--- src/rtl/pc_fetch_unit.sv ---
// Program-counter and instruction-fetch unit: fetches over a req/ack port,
// holds the instruction for the control unit, applies PS-selected PC updates and stores flags.
module pc_fetch_unit #(
  parameter logic [63:0] RESET_VECTOR = 64'h0,
  parameter int unsigned CNT_W        = 32
) (
  input  logic              clock,
  input  logic              reset,
  input  logic              halt,
  output logic              imem_req,
  output logic [63:0]       imem_addr,
  input  logic              imem_ack,
  input  logic [31:0]       imem_data,
  output logic [31:0]       instruction,
  output logic              instr_valid,
  input  logic [1:0]        PS,
  input  logic              PCsel,
  input  logic [63:0]       K,
  input  logic [63:0]       reg_in,
  input  logic              SL,
  input  logic              EN_PC,
  input  logic [3:0]        alu_status,
  output logic [4:0]        status,
  output logic [63:0]       pc,
  output logic [63:0]       data_out,
  output logic              data_out_en,
  output logic [CNT_W-1:0]  instr_count
);

  typedef enum logic [0:0] {
    FETCH = 1'b0,
    EXEC  = 1'b1
  } state_t;

  localparam logic [1:0] PS_HOLD = 2'b00;
  localparam logic [1:0] PS_INC  = 2'b01;
  localparam logic [1:0] PS_ABS  = 2'b10;
  localparam logic [1:0] PS_REL  = 2'b11;

  // Sequential PC: all sums are plain 64-bit adds, so wrap-around is free.
  function automatic logic [63:0] pc_plus4(input logic [63:0] cur);
    return cur + 64'd4;
  endfunction

  // Absolute target is word aligned by clearing the two low bits.
  function automatic logic [63:0] abs_target(input logic        sel_reg,
                                             input logic [63:0] reg_val,
                                             input logic [63:0] konst);
    logic [63:0] raw;
    raw = sel_reg ? reg_val : konst;
    return raw & ~64'd3;
  endfunction

  // Relative target: signed word offset applied after the PC+4.
  function automatic logic [63:0] rel_target(input logic [63:0] cur,
                                             input logic [63:0] konst);
    return cur + 64'd4 + (konst << 2);
  endfunction

  state_t           state_q,   state_d;
  logic [63:0]      pc_q,      pc_d;
  logic [31:0]      instr_q,   instr_d;
  logic [3:0]       flags_q,   flags_d;
  logic [CNT_W-1:0] count_q,   count_d;

  logic             in_fetch_s;
  logic             in_exec_s;
  logic             fetch_done_s;
  logic [63:0]      pc_inc_s;

  assign in_fetch_s   = (state_q == FETCH);
  assign in_exec_s    = (state_q == EXEC);
  // Gating with reset keeps the request low while reset is held.
  assign imem_req     = reset & in_fetch_s & ~halt;
  assign fetch_done_s = imem_req & imem_ack;
  assign pc_inc_s     = pc_plus4(pc_q);

  // Next-state, PC, instruction, flag and counter computation.
  always_comb begin
    state_d = state_q;
    pc_d    = pc_q;
    instr_d = instr_q;
    flags_d = flags_q;
    count_d = count_q;
    case (state_q)
      FETCH: begin
        if (fetch_done_s) begin
          instr_d = imem_data;
          state_d = EXEC;
        end else begin
          state_d = FETCH;
        end
      end
      EXEC: begin
        if (SL) begin
          flags_d = alu_status;
        end else begin
          flags_d = flags_q;
        end
        if (PS != PS_HOLD) begin
          count_d = count_q + CNT_W'(1);
          state_d = FETCH;
        end else begin
          count_d = count_q;
          state_d = EXEC;
        end
        case (PS)
          PS_HOLD: pc_d = pc_q;
          PS_INC:  pc_d = pc_inc_s;
          PS_ABS:  pc_d = abs_target(PCsel, reg_in, K);
          PS_REL:  pc_d = rel_target(pc_q, K);
          default: pc_d = pc_q;
        endcase
      end
      default: begin
        state_d = FETCH;
      end
    endcase
  end

  // State and datapath registers with asynchronous active-low reset.
  always_ff @(posedge clock or negedge reset) begin
    if (!reset) begin
      state_q <= FETCH;
      pc_q    <= RESET_VECTOR;
      instr_q <= 32'h0;
      flags_q <= 4'h0;
      count_q <= '0;
    end else begin
      state_q <= state_d;
      pc_q    <= pc_d;
      instr_q <= instr_d;
      flags_q <= flags_d;
      count_q <= count_d;
    end
  end

  assign imem_addr   = pc_q;
  assign pc          = pc_q;
  assign instruction = instr_q;
  assign instr_valid = in_exec_s;
  assign instr_count = count_q;
  // ZZ bypasses the flag register so CBZ sees a zero result in the same cycle.
  assign status      = {flags_q, alu_status[0]};
  assign data_out_en = EN_PC & in_exec_s;
  assign data_out    = data_out_en ? pc_inc_s : 64'h0;

endmodule

--- config.mk ---
export PLATFORM = ihp-sg13g2
export DESIGN_NAME = pc_fetch_unit
export DESIGN_NICKNAME = d
export VERILOG_FILES = /design/src/rtl/pc_fetch_unit.sv
export SDC_FILE = /design/constraint.sdc
export NUM_CORES = 1
export LEC_CHECK = 0
export ABC_AREA = 1
export BUFFER_PORTS_ARGS = -buffer_cell sg13g2_buf_4
export CAP_MARGIN = 25
export CORE_MARGIN = 20
export CORE_UTILIZATION = 53
export CTS_CLUSTER_SIZE = 4
export DETAILED_ROUTE_END_ITERATION = 6
export PLACE_DENSITY = 0.95
export SYNTH_ARGS = -nofsm -noshare
export SYNTH_HDL_FRONTEND = slang
export SYNTH_SLANG_ARGS = --single-unit
--- constraint.sdc ---
create_clock -name clock -period 4.7 [get_ports clock]
set_clock_uncertainty 0.05 [all_clocks]
set_input_delay 0.705 -clock clock [delete_from_list [all_inputs] [get_ports clock]]
set_output_delay 0.705 -clock clock [all_outputs]
set_load 0.02 [all_outputs]
Yosys cells after proc, flatten, opt, wreduce, memory -nomap -nowiden
Index checks and enable logic that the tools add are counted.
{ "word_totals": {"ff_bits": 133, "latch_bits": 0, "mem_bits_rw": 0, "rom_bits": 0, "inputBits": 173, "out_inout_bits": 264, "word_cells": 30, "n_memories": 0} }
{ "op_classes": {"add_sub_neg": 3, "mul": 0, "n_div": 0, "n_lt_le_gt_ge": 0, "n_eq_ne": 3, "shift": 0, "muxes": 6, "n_bitwise": 7, "n_reduce_logical": 6} }
{ "op_table": {"columns": ["cell", "n"], "rows": [
  ["case mux 64 bit (3 select lines)", 1],
  ["two-way mux 64 bit", 2],
  ["adder 64 x 3 -> 64 bit, second input constant", 1],
  ["adder 64 bit", 1],
  ["adder 32 x 1 -> 32 bit, second input constant", 1],
  ["AND reduction 2 bit", 4],
  ["AND 1 bit", 4],
  ["equality test 2 bit, second input constant", 2],
  ["NOT 1 bit", 3],
  ["equality test 2 x 1 -> 1 bit, second input constant", 1],
  ["logical NOT 2 bit", 1],
  ["two-way mux 1 bit", 2],
  ["case mux 1 bit (2 select lines)", 1],
  ["nonzero test 2 bit", 1]
]} }

Logic depth before layout (Yosys ltp)
Gate-level depths: netlist (run 1).
{ "logic_depth": {"word_depth": 6, "ltp_mapped": 60, "ltp_nobuf": 59} }

Worst setup path after synthesis (run 1)
No wires, ideal clock.
{ "synth_path": {"path_kind": "flip-flop to output port", "start": "reg pc_q[2], in the netlist imem_addr[2]", "end": "out data_out[63]", "arrival_ns": 3.339, "required_time_ns": 3.945, "path_slack_ns": 0.606, "stages_incl_launch_ff": 30, "n_path_buf": 1, "cell_sequence": "dfrbpq_1 buf_8 nand2_2 nor3_2 nand3_1 nor2b_2 nand4_1 nor2_2 nand3_1 nor3_2 nand4_1 nor3_2 nand4_1 nor2_2 nand2_2 nor3_2 and2_1 nand2_2 nor2_2 inv_2 nor3_2 nand2_2 nor2_2 inv_1 nor4_2 nand2_2 inv_2 nand4_1 xor2_1 nor2_1"} }
{ "synth_via": {"elab_chain_len": 2} }
{ "synth_rtl": {"columns": ["item", "line_no", "source"], "rows": [
  ["from (decl)", "61", "logic [63:0] pc_q, pc_d;"],
  ["from (signal assigned)", "131", "pc_q <= pc_d;"],
  ["adder 64 x 3 -> 64 bit", "42", "return cur + 64'd4;"],
  ["two-way mux 64 bit", "146", "assign data_out = data_out_en ? pc_inc_s : 64'h0;"],
  ["to (decl)", "25", "output logic [63:0] data_out,"]
]} }
No other way between the ends.

Final worst setup path (run 1)
Ends and elaborated chain as after synthesis.

==> impl_metrics.py, run 1 <==
metrics = {
    "critical_path": {
        "endpoint_kind": "output port",
        "crit_arrival_ns": 4.07,
        "critPathMaxStageDelay_ns": 0.19,
        "cp-start-kind": "flip-flop",
        "r2r_slack_ns": -0.02,
        "required_ns": 3.94,
        "worst_r2r_path_depth": 47,
        "rr_endpoint": "imem_addr[61]",
        "rr_startpoint": "imem_addr[2]",
        "cp_slowest_cell": "dfrbpq_2",
        "critPathKind": "reg -> out",
        "cp_max_fo": 4,
        "crit_start": "imem_addr[2]",
    },
    "routing": {
        "postRouteAntennaNets": 0,
        "routed_wl_um": 69000,
        "drt_iter0_drc": 1569,
        "drc_errors": 0,
        "drt-pass1-iter-count": 5,
        "vias_per_cell": 6.36,
        "via_count": 14300,
        "wl_per_cell_um": 30.8,
    },
    "cells_and_area": {
        "syn_to_final_growth_pct": 42.5,
        "multi_input_area_um2": 11700,
        "seq_area_um2": 6420,
        "utilization": 0.780,
        "fin_area_um2": 28700,
        "final_layout_size_suffix_gt1_frac": 0.278,
        "fillers": 1468,
        "diodes": 0,
        "nNetsFinal": 2415,
    },
    "power_and_ir_drop": {
        "p_per_area_nw_per_um2": 229,
        "ir_worst_vdd_v": 0.00560,
        "p_leak_nw": 790,
        "finalPower_mw": 6.56,
    },
    "logic_synthesis": {
        "netlist_area_um2": 20100,
        "synth-main-ff-cell": "dfrbpq_1",
        "netlist.area_leader.share": 0.319,
        "seq_area_frac_synth": 0.319,
        "syn_avg_cell_area_um2": 11.9,
        "yosysMostFrequentCell": "nor2_1",
        "yosys_warnings": 1,
        "ys_types": 34,
        "netlist_top_cells_area": "dfrbpq_1 (32%), nor2_1 (8.7%), nand2_1 (8.2%), xnor2_1 (6.1%), inv_1 (5.9%)",
        "ys_seq_elements": 131,
        "synthCells": 1685,
        "yosys.area.top_type": "dfrbpq_1",
        "yosys-top-cells-count": "nor2_1 (240), nand2_1 (227), inv_1 (219)",
    },
    "timing": {
        "fmax_mhz": 207,
        "rsz0062_at_grt": "true",
        "period_minus_slack_ns": 4.82,
        "relSlewSlack": 0.835,
        "maxSlewViolCount": 0,
        "worst-slew-pin-transition_ns": 0.413,
        "timing.final.crit_share": 1.03,
        "setup_viol": 11,
        "setup_ws_ns": -0.125,
        "fin_hold_ws_ns": 0.229,
        "drv_fanout": 1,
        "hold_viol": 0,
    },
    "clocking": {
        "h-tree-depth": 5,
        "cts_tree": "done",
        "root_buffer": "buf_8",
        "path_clk_slew_ns": 0.02,
        "clock_path_buffers": 3,
        "cts_hold_buf": 0,
        "clkSinkCount": 131,
        "clk_latency_ns": 0.37,
        "cts_inserted_buffers": 49,
    },
    "placement": {
        "port_buffers": 428,
        "placed_area_um2": 26200,
        "routabilityCongestion": 0.614,
        "dpl.hpwl_um": 53200,
    },
    "die": {
        "die_y_um": 235,
        "tap-cell-count": 0,
        "ios": 437,
        "fp.dieArea_um2": 55100,
        "start_util": 0.547,
        "core_area_um2": 36700,
        "die_w_um": 235,
        "row_count": 50,
    },
    "worst_hold_path": {
        "min_from": "instr_count[31]",
        "hp-class": "reg -> reg",
        "hold_end": "instr_count[31]",
        "min_path_cells": 1,
    },
    "grt": {
        "first_global_vias": 13100,
        "grt_usage": 0.154,
        "overflow": 0,
        "antenna_found_initial": 0,
        "grt_pass1_wl_um": 96900,
        "grt_max_degree": 17,
    },
    "flow_run": {
        "max_cap_violations": 0,
    },
    "run_status": {
        "status": "finished, violations left",
        "violations": "fanout limit, setup timing",
    },
}
[cell usage in the layout, fill, tap and decap left out, types with 2 or more instances in the layout]
master,instances
nand2b_1,26
buf_16,16
nand2b_2,4
buf_2,8
inv_2,10
nand2_1,202
inv_1,216
dfrbpq_1,129
nand4_1,16
nor3_2,12
tielo,6
nand3_1,58
nor3_1,44
and2_1,12
nor2_2,25
xor2_1,16
nand2_2,71
a21oi_2,4
buf_1,191
o21ai_1,117
mux2_1,38
nor4_2,5
nor2_1,226
a21oi_1,100
a22oi_1,60
buf_8,34
nor2b_1,34
xnor2_1,85
buf_4,429
a221oi_1,19
nor2b_2,3
dfrbpq_2,2
a21o_1,4
nand3b_1,17
[per-stage QoR]
step | cells | setup TNS (ns) | worst slack (ns)
final | 2243 | -0.382 | -0.125
after global routing | 2243 | -5.02 | -0.341
after CTS | 2161 | -0.0128 | -0.0128
after detailed placement | 2095 | -1.29 | -0.231
after global placement | 2095 | 0 | 0.0261
after floorplan | 1690 | 0 | 0.606
[worst max-delay path by stage]
stage | to | slack (ns)
floorplan | data_out[63] | 0.61
global placement | imem_addr[61] | 0.03
detailed placement | imem_addr[63] | -0.23
CTS | data_out[63] | -0.01
global route | data_out[63] | -0.34
finish | data_out[63] | -0.12
[flip-flops by register name, summed over array words and instances, names as in the netlist]
signal       count
flags_q          4
imem_addr       62
instr_count     32
instr_valid      1
instruction     32
[worst max-delay path: cells and delay by family (launching register included)]
kind / cells / cell delay (ns)
xor gates and xnor gates: 1 / 0.16
and+or+nand+nor: 24 / 2.83
DFF: 1 / 0.19
buffers and inverters: 6 / 0.52
[cell families (layout without fill, tap and decap cells)]
logic type / count (synthesis) / after routing / synth area share
compound gates: 304 / 304 / 0.149
xor+xnor: 101 / 101 / 0.0729
buf+inv: 352 / 905 / 0.108
flops: 131 / 131 / 0.319
mux: 38 / 38 / 0.0343
other cells: 1 / 6 / 0.000361
simple gates: 758 / 758 / 0.316
[routing by layer]
layer / GRT usage / wire length [µm] / vias to the layer above
Metal1: - / - / 6614
Metal2: 0.401 / 34200 / 6549
Metal3: 0.217 / 27300 / 1079
Metal4: 0.0180 / 7480 / 20
Metal5: 0 / 99 / -
[report_power, final]
group,internal [mW],switching (mW)
Sequential,1.88,0.260
Combinational,1.25,1.72
Clock,1.01,0.442
[timing repair]
action,CTS,global route
setup buffers,14,87
hold endpoints to repair,0,0
resized for setup,3,64
setup endpoints to repair,23,26
pin swaps,8,67
[cell type report]
class                           instances  area share
Clock buffer                           49      0.0525
Clock inverter                          3    0.000570
Inverter                              224      0.0434
Multi-Input combinational cell       1201       0.409
Sequential cell                       131       0.224
Tie cell                                6     0.00152
Timing Repair Buffer                  629       0.269
Note: power is estimated with default switching activity, not from simulation.
==> run 2, diff against run 1 <==
- PLACE_DENSITY: 0.95 -> 0.83
==> run 2 against run 1 <==
Effect of this change:
- the run ends with fanout limit unresolved
- maximum frequency is 3.8% higher
- sequential power hardly changed
- sequential share of layout area barely moved
- first-iteration DRC count down 34%
- clock-buffer cell count is the same
- total power is 1.2% lower
- hold slack improved by 0.016 ns
- non-clock buffer count decreased by 4
- largest cell class unchanged
- core utilization is 0.13 points lower
- critical path depth up 2
- die area unchanged
- cell count is 0.18% lower
==> impl_metrics.py, run 2 (same netlist as run 1, synthesis figures left out) <==
metrics = {
    "critical_path": {
        "rr_endpoint": "imem_addr[61]",
        "critPathKind": "reg -> out",
        "worst-path-stages": 33,
        "r2r_slack_ns": 0.24,
        "endpoint_kind": "output port",
        "cp_slowest_cell": "dfrbpq_1",
        "cp-start-kind": "flip-flop",
        "critPathMaxStageDelay_ns": 0.19,
        "rr_startpoint": "imem_addr[3]",
        "worst_r2r_path_depth": 47,
        "cp_max_fo": 4,
        "crit_start": "imem_addr[3]",
        "required_ns": 3.94,
        "critPathTopFamily": "simple AND/OR/NAND/NOR gates",
        "crit_buf_inv": 7,
        "crit_top_cell": "nand2_2",
        "worstSetupEndpoint": "data_out[57]",
        "crit_arrival_ns": 3.89,
    },
    "placement": {
        "dp.cells": 2095,
        "port_buffers": 428,
        "routabilityCongestion": 0.616,
        "preCtsSetupSlack_ns": -0.163,
        "dpl.hpwl_um": 51100,
    },
    "power_and_ir_drop": {
        "finalPower_mw": 6.48,
        "p_leak_nw": 759,
        "p_per_area_nw_per_um2": 226,
        "ir_worst_vdd_v": 0.00543,
    },
    "flow_run": {
        "max_cap_violations": 0,
    },
    "routing": {
        "metal3WireLength_um": 26700,
        "postRouteAntennaNets": 0,
        "drt_iter0_drc": 1034,
        "routed_wl_um": 63600,
        "vias_per_cell": 5.99,
        "drt-metal2-wl_um": 32800,
        "via_count": 13400,
        "wl_metal4_um": 4140,
        "wl_per_cell_um": 28.4,
        "drt-pass1-iter-count": 5,
        "drc_errors": 0,
    },
    "cells_and_area": {
        "final_layout_size_suffix_gt1_frac": 0.275,
        "diodes": 0,
        "syn_to_final_growth_pct": 42.3,
        "largest_reg_flops": 62,
        "mostFrequentLayoutCells": "buf_4 (429), nor2_1 (227), inv_1 (219), nand2_1 (207), buf_1 (184)",
        "nNetsFinal": 2411,
        "final_common_cell": "buf_4",
        "instances_no_fill": 2239,
    },
    "die": {
        "fp.dieArea_um2": 55100,
        "die_w_um": 235,
        "core_area_um2": 36700,
        "start_util": 0.547,
        "die_y_um": 235,
        "ios": 437,
        "row_count": 50,
        "tap-cell-count": 0,
    },
    "clocking": {
        "h-tree-depth": 5,
        "path_clk_slew_ns": 0.02,
        "root_buffer": "buf_8",
        "cts_inserted_buffers": 49,
        "clock_path_buffers": 3,
        "clkSinkCount": 131,
        "cts_tree": "done",
        "clk_latency_ns": 0.37,
        "cts_hold_buf": 0,
    },
    "timing": {
        "drv_fanout": 1,
        "period_minus_slack_ns": 4.65,
        "relSlewSlack": 0.827,
        "fmax_mhz": 215,
        "timing.final.crit_share": 0.989,
        "maxSlewViolCount": 0,
        "setup_ws_ns": 0.0507,
        "worst-slew-pin-transition_ns": 0.435,
        "setup_viol": 0,
        "rsz0062_at_grt": "true",
        "hold_viol": 0,
    },
    "run_status": {
        "violations": "fanout limit",
        "status": "finished, violations left",
    },
    "worst_hold_path": {
        "min_from": "instr_count[29]",
        "hp-class": "reg -> reg",
    },
    "grt": {
        "overflow": 0,
        "grt_pass1_wl_um": 91300,
        "first_global_vias": 12800,
        "antenna_found_initial": 0,
        "grt_usage": 0.143,
        "grt_max_degree": 17,
    },
}
## run 2: final cells by class
class,count,area [µm²]
clock buffer,49,1500
sequential,131,6420
fill,1630,8130
clock inverter,3,16.3
timing repair buffer,625,7700
multi-input combinational,1201,11700
tie,6,43.5
inverter,224,1240
## run 2: per-stage QoR
stage | util | TNS (ns) | cell area (µm²) | hold slack [ns]
after CTS | 0.756 | -0.0284 | 27800 | 0.245
final | 0.779 | 0 | 28600 | 0.244
after global placement | 0.712 | 0 | 26200 | 0.219
after global routing | 0.779 | -1.73 | 28600 | 0.259
after floorplan | - | 0 | 20100 | 0.266
after detailed placement | 0.712 | -0.575 | 26200 | 0.234
## run 2: how the worst min path moves through the flow
| stage | end | cells past startpoint | slack [ns] |
|---|---|---|---|
| floorplan | instr_count[31] | 1 | 0.27 |
| finish | instr_count[29] | 1 | 0.24 |
| detailed placement | instr_count[30] | 1 | 0.23 |
| global route | instr_count[30] | 1 | 0.26 |
| CTS | instr_count[30] | 1 | 0.24 |
| global placement | instr_count[31] | 1 | 0.22 |
## run 2: where the power goes
| part | switching [mW] | internal (mW) | total, mW |
|---|---|---|---|
| Clock | 0.451 | 1.01 | 1.46 |
| Sequential | 0.244 | 1.87 | 2.12 |
| Combinational | 1.65 | 1.25 | 2.90 |
## run 2: repair_timing
action | in CTS | in global routing
setup endpoints to repair | 16 | 25
setup buffers | 10 | 83
gates cloned | 0 | 0
resized for setup | 1 | 57
pin swaps | 7 | 37
## run 2: metal layers
metal   share of wire  vias to the layer above  track usage
Metal1              -                     6596            -
Metal2           0.52                     6191        0.367
Metal3           0.42                      608        0.217
Metal4          0.065                        9      0.00717
Metal5        0.00044                        -            0
